## src/rtl/pipe_hazard_ctrl.sv

```systemverilog
// Hazard and sequencing controller for a 5-stage pipeline: load-use stalls, MEM-resolved
// redirects, overflow exceptions, data-memory wait freezes, exception PC and perf counters.
module pipe_hazard_ctrl #(
    parameter int unsigned EXC_CYC     = 2,
    parameter int unsigned MEM_TIMEOUT = 64,
    parameter int unsigned CNT_W       = 16
) (
    input  logic             Clk,
    input  logic             Clr,
    input  logic [4:0]       ID_Rs,
    input  logic [4:0]       ID_Rt,
    input  logic             ID_UsesRt,
    input  logic             EX_MemtoReg,
    input  logic [4:0]       EX_Rw,
    input  logic             MEM_Branch,
    input  logic             MEM_Zero,
    input  logic             MEM_Jump,
    input  logic             MEM_Overflow,
    input  logic             MEM_RegWr,
    input  logic             MEM_MemAcc,
    input  logic [31:0]      MEM_PC,
    input  logic             Dmem_ready,
    output logic             PC_stall,
    output logic             IF_ID_stall,
    output logic             ID_EX_stall,
    output logic             EX_MEM_stall,
    output logic             IF_ID_flush,
    output logic             ID_EX_flush,
    output logic             EX_MEM_flush,
    output logic             MEM_WB_flush,
    output logic [1:0]       PC_src,
    output logic [31:0]      EPC,
    output logic             Bus_err,
    output logic [CNT_W-1:0] Stall_cnt,
    output logic [CNT_W-1:0] Redir_cnt
);

    typedef enum logic [1:0] {
        S_RUN   = 2'd0,
        S_MWAIT = 2'd1,
        S_EXC   = 2'd2
    } state_t;

    localparam logic [3:0]       ECNT_INIT = 4'(EXC_CYC - 1);
    localparam logic [7:0]       TIMEOUT_V = 8'(MEM_TIMEOUT);
    localparam logic [CNT_W-1:0] CNT_MAX   = {CNT_W{1'b1}};
    localparam logic [CNT_W-1:0] CNT_ONE   = {{(CNT_W-1){1'b0}}, 1'b1};

    state_t           st_q, st_d;
    logic [3:0]       ecnt_q, ecnt_d;
    logic [7:0]       wcnt_q, wcnt_d;
    logic [31:0]      epc_q, epc_d;
    logic             bus_err_q, bus_err_d;
    logic [CNT_W-1:0] stall_cnt_q, stall_cnt_d;
    logic [CNT_W-1:0] redir_cnt_q, redir_cnt_d;

    logic mwait_s, exc_s, taken_s, lu_s, freeze_s, redir_s;

    // Hazard event decode
    always_comb begin
        mwait_s = MEM_MemAcc & ~Dmem_ready;
        exc_s   = MEM_Overflow & MEM_RegWr;
        taken_s = (MEM_Branch & MEM_Zero) | MEM_Jump;
        lu_s    = EX_MemtoReg & (EX_Rw != 5'd0) &
                  ((EX_Rw == ID_Rs) | (ID_UsesRt & (EX_Rw == ID_Rt)));
        // once waiting, only Dmem_ready releases the freeze
        freeze_s = (st_q == S_MWAIT) ? ~Dmem_ready : mwait_s;
    end

    // Mealy control outputs and next-state computation
    always_comb begin
        PC_stall     = 1'b0;
        IF_ID_stall  = 1'b0;
        ID_EX_stall  = 1'b0;
        EX_MEM_stall = 1'b0;
        IF_ID_flush  = 1'b0;
        ID_EX_flush  = 1'b0;
        EX_MEM_flush = 1'b0;
        MEM_WB_flush = 1'b0;
        PC_src       = 2'd0;
        st_d         = st_q;
        ecnt_d       = ecnt_q;
        wcnt_d       = wcnt_q;
        epc_d        = epc_q;
        bus_err_d    = bus_err_q;
        redir_s      = 1'b0;
        if (Clr) begin
            st_d = S_RUN;
        end else begin
            case (st_q)
                S_RUN, S_MWAIT: begin
                    if (freeze_s) begin
                        PC_stall     = 1'b1;
                        IF_ID_stall  = 1'b1;
                        ID_EX_stall  = 1'b1;
                        EX_MEM_stall = 1'b1;
                        MEM_WB_flush = 1'b1;
                        st_d         = S_MWAIT;
                        if (st_q == S_RUN) begin
                            wcnt_d = 8'd1;
                        end else if (wcnt_q != 8'hFF) begin
                            wcnt_d = wcnt_q + 8'd1;
                        end else begin
                            wcnt_d = wcnt_q;
                        end
                        if (wcnt_d == TIMEOUT_V) begin
                            bus_err_d = 1'b1;
                        end else begin
                            bus_err_d = bus_err_q;
                        end
                    end else if (exc_s) begin
                        IF_ID_flush  = 1'b1;
                        ID_EX_flush  = 1'b1;
                        EX_MEM_flush = 1'b1;
                        MEM_WB_flush = 1'b1;
                        PC_stall     = 1'b1;
                        epc_d        = MEM_PC;
                        ecnt_d       = ECNT_INIT;
                        st_d         = S_EXC;
                        wcnt_d       = 8'd0;
                        redir_s      = 1'b1;
                    end else if (taken_s) begin
                        IF_ID_flush  = 1'b1;
                        ID_EX_flush  = 1'b1;
                        EX_MEM_flush = 1'b1;
                        PC_src       = MEM_Jump ? 2'd2 : 2'd1;
                        st_d         = S_RUN;
                        wcnt_d       = 8'd0;
                        redir_s      = 1'b1;
                    end else if (lu_s) begin
                        PC_stall     = 1'b1;
                        IF_ID_stall  = 1'b1;
                        ID_EX_flush  = 1'b1;
                        st_d         = S_RUN;
                        wcnt_d       = 8'd0;
                    end else begin
                        st_d         = S_RUN;
                        wcnt_d       = 8'd0;
                    end
                end
                S_EXC: begin
                    IF_ID_flush = 1'b1;
                    if (ecnt_q == 4'd0) begin
                        PC_src = 2'd3;
                        st_d   = S_RUN;
                    end else begin
                        PC_stall = 1'b1;
                        ecnt_d   = ecnt_q - 4'd1;
                    end
                end
                default: begin
                    st_d = S_RUN;
                end
            endcase
        end
    end

    // Saturating performance counter next values
    always_comb begin
        if (PC_stall && (stall_cnt_q != CNT_MAX)) begin
            stall_cnt_d = stall_cnt_q + CNT_ONE;
        end else begin
            stall_cnt_d = stall_cnt_q;
        end
        if (redir_s && (redir_cnt_q != CNT_MAX)) begin
            redir_cnt_d = redir_cnt_q + CNT_ONE;
        end else begin
            redir_cnt_d = redir_cnt_q;
        end
    end

    // State registers update on the falling edge, in step with the pipeline registers
    always_ff @(negedge Clk) begin
        if (Clr) begin
            st_q        <= S_RUN;
            ecnt_q      <= 4'd0;
            wcnt_q      <= 8'd0;
            epc_q       <= 32'd0;
            bus_err_q   <= 1'b0;
            stall_cnt_q <= {CNT_W{1'b0}};
            redir_cnt_q <= {CNT_W{1'b0}};
        end else begin
            st_q        <= st_d;
            ecnt_q      <= ecnt_d;
            wcnt_q      <= wcnt_d;
            epc_q       <= epc_d;
            bus_err_q   <= bus_err_d;
            stall_cnt_q <= stall_cnt_d;
            redir_cnt_q <= redir_cnt_d;
        end
    end

    assign EPC       = epc_q;
    assign Bus_err   = bus_err_q;
    assign Stall_cnt = stall_cnt_q;
    assign Redir_cnt = redir_cnt_q;

endmodule

```

## config.mk

```make
export PLATFORM = asap7
export DESIGN_NAME = pipe_hazard_ctrl
export DESIGN_NICKNAME = d
export VERILOG_FILES = /design/src/rtl/pipe_hazard_ctrl.sv
export SDC_FILE = /design/constraint.sdc
export NUM_CORES = 1
export LEC_CHECK = 0
export CAP_MARGIN = 15
export CORE_ASPECT_RATIO = 1.5
export CORE_UTILIZATION = 50
export CORNER = TC
export DETAILED_ROUTE_END_ITERATION = 7
export DONT_BUFFER_PORTS = 1
export PLACE_DENSITY = 0.7
export SKIP_LAST_GASP = 1
export SLEW_MARGIN = 20
export SYNTH_ARGS = -nofsm -noshare
export SYNTH_HDL_FRONTEND = slang
export SYNTH_SLANG_ARGS = --single-unit
```

## constraint.sdc

```tcl
# times in ps, capacitances in fF
create_clock -name Clk -period 324 [get_ports Clk]
set_input_delay 48.6 -clock Clk [delete_from_list [all_inputs] [get_ports Clk]]
set_output_delay 48.6 -clock Clk [all_outputs]
set_load 10 [all_outputs]
```

==> impl_metrics.csv, run 1 <==
group,metric,value,unit
layout,layout.cells.most_common,"BUFx3_ASAP7_75t_R",
synth,yosysTopAreaCell,"DFFLQNx1_ASAP7_75t_R",
setup_path,setup.worst_path.end_class,"primary output",
layout,multi_input_comb_area,30.0,um^2
clocking,clock_pin_slew_worst_setup_and_hold_paths,21,ps
floorplanning,placementRows,48,
layout,mostFrequentLayoutCells,"BUFx3_ASAP7_75t_R (128), DFFLQNx1_ASAP7_75t_R (79), BUFx6f_ASAP7_75t_R (71)",
routing,routed_via_density,6.32,
routing,drc_errors,0,
routing,dr_wl_m4,165,um
timing,setup-violations-final,150,
routing,detail_route.iter0.violations,73,
worst_hold_path,min-delay-path-class,"reg2reg",
floorplanning,ios,133,
routing,m3_length,774,um
setup_path,worst_setup_path_start_kind,"flip-flop",
global_routing,grtUsageTotal,9.66,%
layout,utilization,77.3,%
layout,layout_cell_share_with_drive_strength_beyond_1,53.2,%
layout,register_area,23.0,um^2
timing,fin_skew,3.73,ps
timing,setup_repair_after_global_routing_missed_its_margin,"true",
clocking,numCtsBuffers,9,
layout,relative_area_change_from_synthesis_to_final_layout,51.3,%
routing,drt_wl_total,1470,um
timing,finalMaxSlewViolations,0,
floorplanning,fp.dieH,15.1,um
routing,drt_first_pass_iters,3,
synth,synth.yosys.seq_area_share,40.0,%
status,run_status,"finished, violations left",
synth,number_of_standard_cells_after_synthesis,467,
setup_path,worstSetupPathType,"reg2out",
clocking,cts.path.max_buffers,2,
layout,final_antenna_diode_count,0,
synth,ys_ff_latch,79,
synth,ys_warn_count,1,
floorplanning,die_area,163,um^2
timing,finalSetupTns,-10448,ps
setup_path,worst-path-max-fanout,4,
routing,route.vias.total,4850,
timing,hold_slack,74.6,ps
floorplanning,die_width,10.8,um
clocking,cts_hold_buf,0,
power_and_ir_drop,leakage,107,nW
place,place_ws,-120,ps
synth,yosys.cell_types.count,34,
clocking,insertion_delay,68,ps
clocking,cts_tree,"built",
routing,routed_wire_per_std_cell,1.92,um
global_routing,pin_count_of_the_biggest_net_entering_global_routing,67,
place,placement.io_buffers,0,
synth,synth_fp_nets,525,
floorplanning,core,113,um^2
clocking,clock_sink_count,79,
synth,synthTopCellsByArea,"DFFLQNx1_ASAP7_75t_R (40%), NAND2x1_ASAP7_75t_R (7.9%), OA211x2_ASAP7_75t_R (7.3%)",
setup_path,r2r_slack,-31,ps
clocking,htreeDepth,3,
run,maxCapViolations,0,
routing,detail-route-antenna-nets,0,
layout,layout.filler_cells,463,
layout,nNetsFinal,725,
global_routing,globalRoute.totalOverflow,0,
clocking,clk_root_buffer_cell,"BUFx4_ASAP7_75t_R",
timing,worst_slack,-163,ps
setup_path,critical_path_arrival,439,ps
synth,syn-cell-area,57.5,um^2
place,place.gp.congestion,0.589,
synth,area_share_of_the_largest_cell_type_after_synthesis,40.0,%
timing,timing_worst_slew_pin_value,138,ps
status,violated_checks,"setup timing",
global_routing,first_global_vias,4541,
routing,routedLengthm2,473,um
power_and_ir_drop,max-vdd-ir-drop,2.87,mV
timing,maxSlewHeadroom,56.8,%
global_routing,grt_first_pass_wirelength,2040,um
floorplanning,initial_utilization,51.1,%
setup_path,critPathRequiredTime,275,ps
power_and_ir_drop,cellPowerDensity,8260,mW/mm^2
place,dpl.hpwl,926,um
timing,hold_violation_count_in_the_final_report,0,
power_and_ir_drop,post_layout_power,0.719,mW
synth,avgSynthCellArea,0.123,um^2
-- power breakdown --
group	leakage, nW	internal, mW	switching, mW
Clock	2.92	0.128	0.0987
Combinational	86.9	0.0922	0.0961
Sequential	17.5	0.299	0.00603
Total	107	0.519	0.201
-- synth_stat cells, drive strengths merged --
master and number:
AND2 10, AND3 18, AND4 9, AND5 2
AO21 34, AO211 1, AO22 3, AO32 3
AOI21 9, AOI211 2, BUF 22, DFFLQN 79
INV 88, NAND2 52, NAND3 4, NOR2 21
OA21 13, OA211 36, OAI21 4, OR2 8
OR3 24, OR4 5, OR5 5, XNOR2 15
-- critical path, stage by stage, from the launching register on --
cell and delay, ps:
DFFLQNx1_ASAP7_75t_R 57, AO21x2_ASAP7_75t_R 30, BUFx3_ASAP7_75t_R 20, AND3x1_ASAP7_75t_R 28
AND4x1_ASAP7_75t_R 30, OA21x2_ASAP7_75t_R 42
-- layout make-up --
cell class / count / area share [%]
clock buffer: 15 / 2.48
inverter: 88 / 5.32
multi-input combinational: 279 / 34.5
sequential: 79 / 26.5
tap: 96 / 3.21
timing repair buffer: 210 / 28.1
-- per-layer routing --
metal / GRT usage, % / vias to the layer above / part of all wire (%)
M2: 18.4 / 2539 / 32
M7: 0 / - / 0
M6: 0 / 0 / 0
M1: - / 1937 / -
M3: 20.1 / 311 / 53
M5: 3.68 / 0 / 3.9
M4: 4.85 / 63 / 11
-- logic make-up after synthesis --
| group | Yosys count | synth area share (%) |
|---|---|---|
| AOI/OAI and AO/OA | 105 | 19.7 |
| and+or+nand+nor | 158 | 26.4 |
| buffers and inverters | 110 | 9.65 |
| DFF | 79 | 40.0 |
| xor gates and xnor gates | 15 | 4.23 |
-- per-stage QoR --
| step | area (um^2) | std cells |
|---|---|---|
| floorplan | 59.0 | 467 |
| global placement | 72.4 | 651 |
| detailed placement | 72.4 | 651 |
| CTS | 81.4 | 731 |
| global route | 87.1 | 767 |
| finish | 87.1 | 767 |
-- worst paths after layout --
check	from	endpoint	cells after the start
max	st_q[0]$_SDFFE_NP0P_	PC_src[0]	5
min	Bus_err$_SDFFE_NP0P_	Bus_err$_SDFFE_NP0P_	2
max reg2reg	st_q[0]$_SDFFE_NP0P_	ecnt_q[2]$_SDFFE_NP0P_	14
min reg2reg	Bus_err$_SDFFE_NP0P_	Bus_err$_SDFFE_NP0P_	2
-- state kept, by name, summed over array words and instances, names as in the netlist --
register / count
ecnt_q: 4
Redir_cnt: 16
EPC: 32
wcnt_q: 8
Bus_err: 1
st_q: 2
Stall_cnt: 16
-- repair_timing --
item / in CTS / in global routing
pin swaps: 22 / 30
setup endpoints to repair: 142 / 150
endpoints found under the hold margin: 0 / 0
setup buffers: 64 / 30
gates cloned: 1 / 8
resized for setup: 44 / 26
No activity file was read; power rests on OpenSTA's default activity.
==> run 2, diff against run 1 <==
--- a/config.mk
+++ b/config.mk
@@ -11,7 +11,8 @@
 export CORNER = TC
 export DETAILED_ROUTE_END_ITERATION = 7
 export DONT_BUFFER_PORTS = 1
-export PLACE_DENSITY = 0.7
+export GPL_TIMING_DRIVEN = 0
+export PLACE_DENSITY = 0.68
 export SKIP_LAST_GASP = 1
 export SLEW_MARGIN = 20
 export SYNTH_ARGS = -nofsm -noshare
==> constraint.sdc (replaced) <==
# times in ps, capacitances in fF
create_clock -name Clk -period 580 [get_ports Clk]
set_input_delay 87 -clock Clk [delete_from_list [all_inputs] [get_ports Clk]]
set_output_delay 87 -clock Clk [all_outputs]
set_load 10 [all_outputs]
==> run 2 against run 1 <==
  * The flow still finishes with violations (setup timing)
  * Global-route usage down 0.92 points
  * Combinational power down 64%
  * Clock power down 49%
  * Design area down 25%
  * Clock-buffer cell count unchanged
  * First-iteration DRC count up 53%
  * Sequential share of layout area up 9.1 points
  * Hold slack worse by 14 ps
  * Sequential cell count unchanged
  * Cell count down 23%
  * Register-to-register slack better by 240 ps
  * Critical endpoint is now IF_ID_flush
  * Largest cell class unchanged
==> impl_metrics.csv, run 2 (synthesized netlist as in run 1, its figures left out) <==
group,metric,value,unit
clocking,clock_sink_count,79,
clocking,cts_tree,"built",
timing,maxSlewHeadroom,64.1,%
timing,finalMaxSlewViolations,0,
power_and_ir_drop,post_layout_power,0.354,mW
setup_path,critical_path_arrival,568,ps
power_and_ir_drop,leakage,58.5,nW
setup_path,worstSetupPathType,"reg2out",
clocking,htreeDepth,3,
setup_path,setup.worst_path.end_class,"primary output",
floorplanning,initial_utilization,51.1,%
routing,drt_wl_total,1170,um
layout,layout_cell_share_with_drive_strength_beyond_1,34.1,%
floorplanning,die_width,10.8,um
setup_path,r2r_slack,212,ps
setup_path,r2r_end,"Redir_cnt[7]$_SDFFE_NP0P_",
layout,layout.cell_area.non_filler,64.9,um^2
routing,detail-route-antenna-nets,0,
routing,route.vias.total,4014,
layout,finish.cell_count_without_fillers,594,
routing,topRoutingLayerUsed,"M5",
floorplanning,ios,133,
clocking,clock_pin_slew_worst_setup_and_hold_paths,22,ps
layout,utilization,57.6,%
place,placedInstanceArea,61.1,um^2
global_routing,first_global_vias,3870,
power_and_ir_drop,cellPowerDensity,5450,mW/mm^2
clocking,clk_root_buffer_cell,"BUFx4_ASAP7_75t_R",
routing,drc_errors,0,
timing,fin_skew,3.67,ps
floorplanning,placementRows,48,
floorplanning,core,113,um^2
clocking,cts.path.max_buffers,2,
power_and_ir_drop,max-vdd-ir-drop,1.60,mV
setup_path,worstRegToRegCells,7,
status,violated_checks,"setup timing",
place,placement.io_buffers,0,
layout,mostFrequentLayoutCells,"DFFLQNx1_ASAP7_75t_R (78), INVx1_ASAP7_75t_R (68), NAND2x1_ASAP7_75t_R (49)",
layout,number_of_flip_flops_under_the_largest_register_name,32,
clocking,insertion_delay,67,ps
clocking,numCtsBuffers,9,
worst_hold_path,hold_path_depth,1,
routing,routed_via_density,6.76,
timing,hold_slack,60.5,ps
timing,finalSetupTns,-562,ps
routing,dr_wl_m4,145,um
worst_hold_path,min-delay-path-class,"reg2reg",
timing,worst_slack,-75.4,ps
routing,detail_route.iter0.violations,112,
routing,drt_first_pass_iters,4,
clocking,cts_hold_buf,0,
layout,relative_area_change_from_synthesis_to_final_layout,12.8,%
setup_path,critical_path.startpoint,"st_q[0]$_SDFFE_NP0P_",
global_routing,pin_count_of_the_biggest_net_entering_global_routing,13,
routing,routed_wire_per_std_cell,1.97,um
routing,m3_length,552,um
layout,layout.filler_cells,618,
setup_path,critical_path.endpoint,"IF_ID_flush",
setup_path,reg2reg_from,"Redir_cnt[1]$_SDFFE_NP0P_",
timing,timing_worst_slew_pin_value,115,ps
run,maxCapViolations,0,
place,place.gp.congestion,0.558,
setup_path,worst_setup_path_start_kind,"flip-flop",
global_routing,grt_first_pass_wirelength,1810,um
place,place_ws,-60.7,ps
place,number_of_instances_in_the_placed_design,563,
routing,routedLengthm2,414,um
layout,final_antenna_diode_count,0,
setup_path,worst-path-max-fanout,7,
global_routing,globalRoute.totalOverflow,0,
floorplanning,die_area,163,um^2
layout,nNetsFinal,551,
status,run_status,"finished, violations left",
timing,setup_repair_after_global_routing_missed_its_margin,"true",
layout,layout.cells.most_common,"DFFLQNx1_ASAP7_75t_R",
place,dpl.hpwl,897,um
floorplanning,fp.dieH,15.1,um
worst_hold_path,timing.hold.worst.start,"Bus_err$_SDFFE_NP0P_",
timing,setup-violations-final,11,
global_routing,grtUsageTotal,8.74,%
timing,hold_violation_count_in_the_final_report,0,
setup_path,critPathRequiredTime,493,ps
==> run 2: worst min-delay path by stage <==
stage	endpoint	slack [ps]
after floorplan	Bus_err$_SDFFE_NP0P_	60
after global placement	Bus_err$_SDFFE_NP0P_	61
after detailed placement	Bus_err$_SDFFE_NP0P_	62
after CTS	Bus_err$_SDFFE_NP0P_	60
after global routing	Bus_err$_SDFFE_NP0P_	62
final	Bus_err$_SDFFE_NP0P_	60
==> run 2: critical path: stages (launching register included) <==
cell and delay (ps):
DFFLQNx1_ASAP7_75t_R 63, AO21x1_ASAP7_75t_R 27, BUFx6f_ASAP7_75t_R 21, AND4x1_ASAP7_75t_R 19, BUFx6f_ASAP7_75t_R 26, INVx4_ASAP7_75t_R 12, OAI21x1_ASAP7_75t_R 38
==> run 2: final cells by class <==
class / count / area (um^2) / area share [%]
buffer: 22 / 2.23 / 3.44
clock buffer: 15 / 1.90 / 2.92
clock inverter: 1 / 0.0729 / 0.112
inverter: 88 / 4.27 / 6.58
multi-input combinational: 278 / 29.3 / 45.1
sequential: 79 / 23.1 / 35.5
tap: 96 / 2.80 / 4.31
timing repair buffer: 15 / 1.30 / 2.00
==> run 2: layer usage <==
layer	track usage, %	vias to the layer above
M1	-	1588
M2	17.3	2128
M3	17.5	236
M4	4.69	62
M5	3.33	0
M6	0	0
M7	0	-
==> run 2: power breakdown <==
group	leakage (nW)	internal (mW)	total, mW	switching, mW
logic	38.4	0.0221	0.0669	0.0448
clock network	2.52	0.0610	0.116	0.0547
registers	17.5	0.167	0.171	0.00433
total	58.5	0.250	0.354	0.104
==> run 2: repair_timing <==
| item | in CTS | in global routing |
|---|---|---|
| setup buffers | 12 | 2 |
| endpoints found under the setup margin | 20 | 18 |
| cloned | 1 | 0 |
| pin swaps | 10 | 3 |
| gates resized for setup | 23 | 6 |
==> run 3, diff against run 2 <==
--- a/config.mk
+++ b/config.mk
@@ -6,13 +6,16 @@
 export NUM_CORES = 1
 export LEC_CHECK = 0
 export CAP_MARGIN = 15
+export CELL_PAD_IN_SITES_DETAIL_PLACEMENT = 0
+export CELL_PAD_IN_SITES_GLOBAL_PLACEMENT = 1
 export CORE_ASPECT_RATIO = 1.5
 export CORE_UTILIZATION = 50
 export CORNER = TC
 export DETAILED_ROUTE_END_ITERATION = 7
 export DONT_BUFFER_PORTS = 1
 export GPL_TIMING_DRIVEN = 0
-export PLACE_DENSITY = 0.68
+export PLACE_DENSITY_LB_ADDON = 0.1
+export REMOVE_ABC_BUFFERS = 1
 export SKIP_LAST_GASP = 1
 export SLEW_MARGIN = 20
 export SYNTH_ARGS = -nofsm -noshare
==> run 3 against run 2 <==
  * The flow still finishes with violations (setup timing)
  * Setup slack worse by 14 ps
  * Die area stayed put
  * Register-to-register slack better by 7 ps
  * Combinational power hardly changed
  * Critical endpoint is now PC_src[0]
==> impl_metrics.csv, run 3 (synthesized netlist as in run 1, its figures left out) <==
group,metric,value,unit
status,run_status,"finished, violations left",
status,violated_checks,"setup timing",
clocking,clock_sink_count,79,
floorplanning,die_area,163,um^2
setup_path,worst-path-max-fanout,7,
routing,routed_wire_per_std_cell,1.94,um
floorplanning,die_width,10.8,um
worst_hold_path,timing.hold.worst.start,"Bus_err$_SDFFE_NP0P_",
layout,mostFrequentLayoutCells,"DFFLQNx1_ASAP7_75t_R (78), INVx1_ASAP7_75t_R (69), NAND2x1_ASAP7_75t_R (50)",
place,place_ws,-168,ps
worst_hold_path,hold_path_depth,1,
clocking,htreeDepth,3,
layout,layout_cell_share_with_drive_strength_beyond_1,34.1,%
run,maxCapViolations,0,
timing,finalSetupTns,-628,ps
routing,detail_route.iter0.violations,100,
layout,utilization,58.6,%
routing,drt_first_pass_iters,3,
clocking,numCtsBuffers,9,
layout,relative_area_change_from_synthesis_to_final_layout,14.8,%
power_and_ir_drop,max-vdd-ir-drop,2.31,mV
place,place.gp.congestion,0.537,
timing,hold_violation_count_in_the_final_report,0,
place,number_of_instances_in_the_placed_design,549,
clocking,clock_pin_slew_worst_setup_and_hold_paths,23,ps
timing,worst_slack,-89.5,ps
routing,routed_via_density,6.65,
routing,m3_length,554,um
floorplanning,initial_utilization,51.1,%
worst_hold_path,whs_endpoint,"Bus_err$_SDFFE_NP0P_",
power_and_ir_drop,share_comb_of_total_power,18.8,%
floorplanning,ios,133,
clocking,clk_root_buffer_cell,"BUFx4_ASAP7_75t_R",
setup_path,reg2reg_from,"Redir_cnt[1]$_SDFFE_NP0P_",
routing,route.vias.total,3928,
routing,drc_errors,0,
setup_path,critical_path_arrival,582,ps
setup_path,r2r_slack,219,ps
timing,setup-violations-final,11,
setup_path,critPathRequiredTime,493,ps
layout,layout.cells.most_common,"DFFLQNx1_ASAP7_75t_R",
clocking,cts_tree,"built",
power_and_ir_drop,netSwitchingPower,0.110,mW
power_and_ir_drop,internal-power,0.245,mW
floorplanning,placementRows,48,
power_and_ir_drop,leakage,60.1,nW
global_routing,grtUsageTotal,8.53,%
setup_path,worstSetupPathType,"reg2out",
global_routing,globalRoute.totalOverflow,0,
timing,setup_repair_after_global_routing_missed_its_margin,"true",
place,placedInstanceArea,60.0,um^2
power_and_ir_drop,cellPowerDensity,5380,mW/mm^2
power_and_ir_drop,post_layout_power,0.355,mW
floorplanning,fp.dieH,15.1,um
routing,dr_wl_m4,129,um
power_and_ir_drop,sequentialPowerShare,48.2,%
global_routing,pin_count_of_the_biggest_net_entering_global_routing,26,
setup_path,critical_path.startpoint,"st_q[0]$_SDFFE_NP0P_",
timing,hold_slack,60.6,ps
timing,maxSlewHeadroom,62.6,%
routing,drt_wl_total,1140,um
clocking,insertion_delay,68,ps
power_and_ir_drop,sw_frac_of_total,30.9,%
timing,timing_worst_slew_pin_value,120,ps
layout,finish.cell_count_without_fillers,591,
setup_path,worst_setup_path_start_kind,"flip-flop",
clocking,cts.path.max_buffers,2,
layout,layout.cell_area.non_filler,66.0,um^2
timing,finalMaxSlewViolations,0,
power_and_ir_drop,power.clock.fraction,33.0,%
setup_path,worstRegToRegCells,7,
routing,routedLengthm2,378,um
worst_hold_path,min-delay-path-class,"reg2reg",
routing,topRoutingLayerUsed,"M5",
clocking,cts_hold_buf,0,
floorplanning,core,113,um^2
place,dpl.hpwl,836,um
routing,detail-route-antenna-nets,0,
global_routing,grt_first_pass_wirelength,1770,um
place,placement.io_buffers,0,
layout,nNetsFinal,548,
setup_path,r2r_end,"Redir_cnt[7]$_SDFFE_NP0P_",
global_routing,first_global_vias,3896,
layout,final_antenna_diode_count,0,
layout,number_of_flip_flops_under_the_largest_register_name,32,
timing,fin_skew,4.18,ps
setup_path,setup.worst_path.end_class,"primary output",
## run 3: cell types whose count changed in the layout (fill, tap and decap cells not counted), sizes merged
cell and delta:
INV +2, CKINVDC +2, BUF -7
## run 3: timing repair
| action | in CTS | in global routing |
|---|---|---|
| pin swaps | 11 | 8 |
| setup endpoints to repair | 53 | 18 |
| gates resized for setup | 34 | 14 |
| cloned | 1 | 1 |
| setup buffers | 16 | 8 |
| hold endpoints to repair | 0 | 0 |
## run 3: how the worst max path moves through the flow
stage                                       endpoint  slack (ps)  cells after the start
after floorplan           Redir_cnt[13]$_SDFFE_NP0P_        -233                      6
after global placement    Redir_cnt[13]$_SDFFE_NP0P_        -315                      6
after detailed placement  Redir_cnt[13]$_SDFFE_NP0P_        -168                      7
after CTS                                ID_EX_flush         -91                      3
after global routing                       PC_src[0]         -98                      5
final                                      PC_src[0]         -89                      5
## run 3: critical path, stage by stage (launching register included)
cell and delay [ps]:
DFFLQNx1_ASAP7_75t_R 59, AO21x2_ASAP7_75t_R 35, BUFx3_ASAP7_75t_R 26, AND3x1_ASAP7_75t_R 28, AND4x1_ASAP7_75t_R 32, OA21x2_ASAP7_75t_R 42
## run 3: per-layer routing
metal / global-route usage [%] / vias up
M7: 0 / -
M6: 0 / 0
M5: 4.60 / 0
M4: 4.49 / 88
M3: 16.9 / 238
M2: 16.0 / 2019
M1: - / 1583
## run 3: power by group through the flow
stage | Clock (mW) | Sequential, mW | Combinational (mW)
2_1_floorplan | 0 | 0.177 | 0.0554
3_3_place_gp | 0 | 0.178 | 0.0591
3_5_place_dp | 0 | 0.178 | 0.0602
4_1_cts | 0.119 | 0.171 | 0.0652
5_1_grt | 0.124 | 0.172 | 0.0688
6_report | 0.117 | 0.171 | 0.0666
## run 3: cell type report
class	count	area [um^2]
timing repair buffer	33	3.82
multi-input combinational	278	29.5
clock inverter	4	0.598
sequential	79	23.1
timing repair inverter	1	0.117
inverter	88	4.62
fill	625	46.6
clock buffer	12	1.59
tap	96	2.80
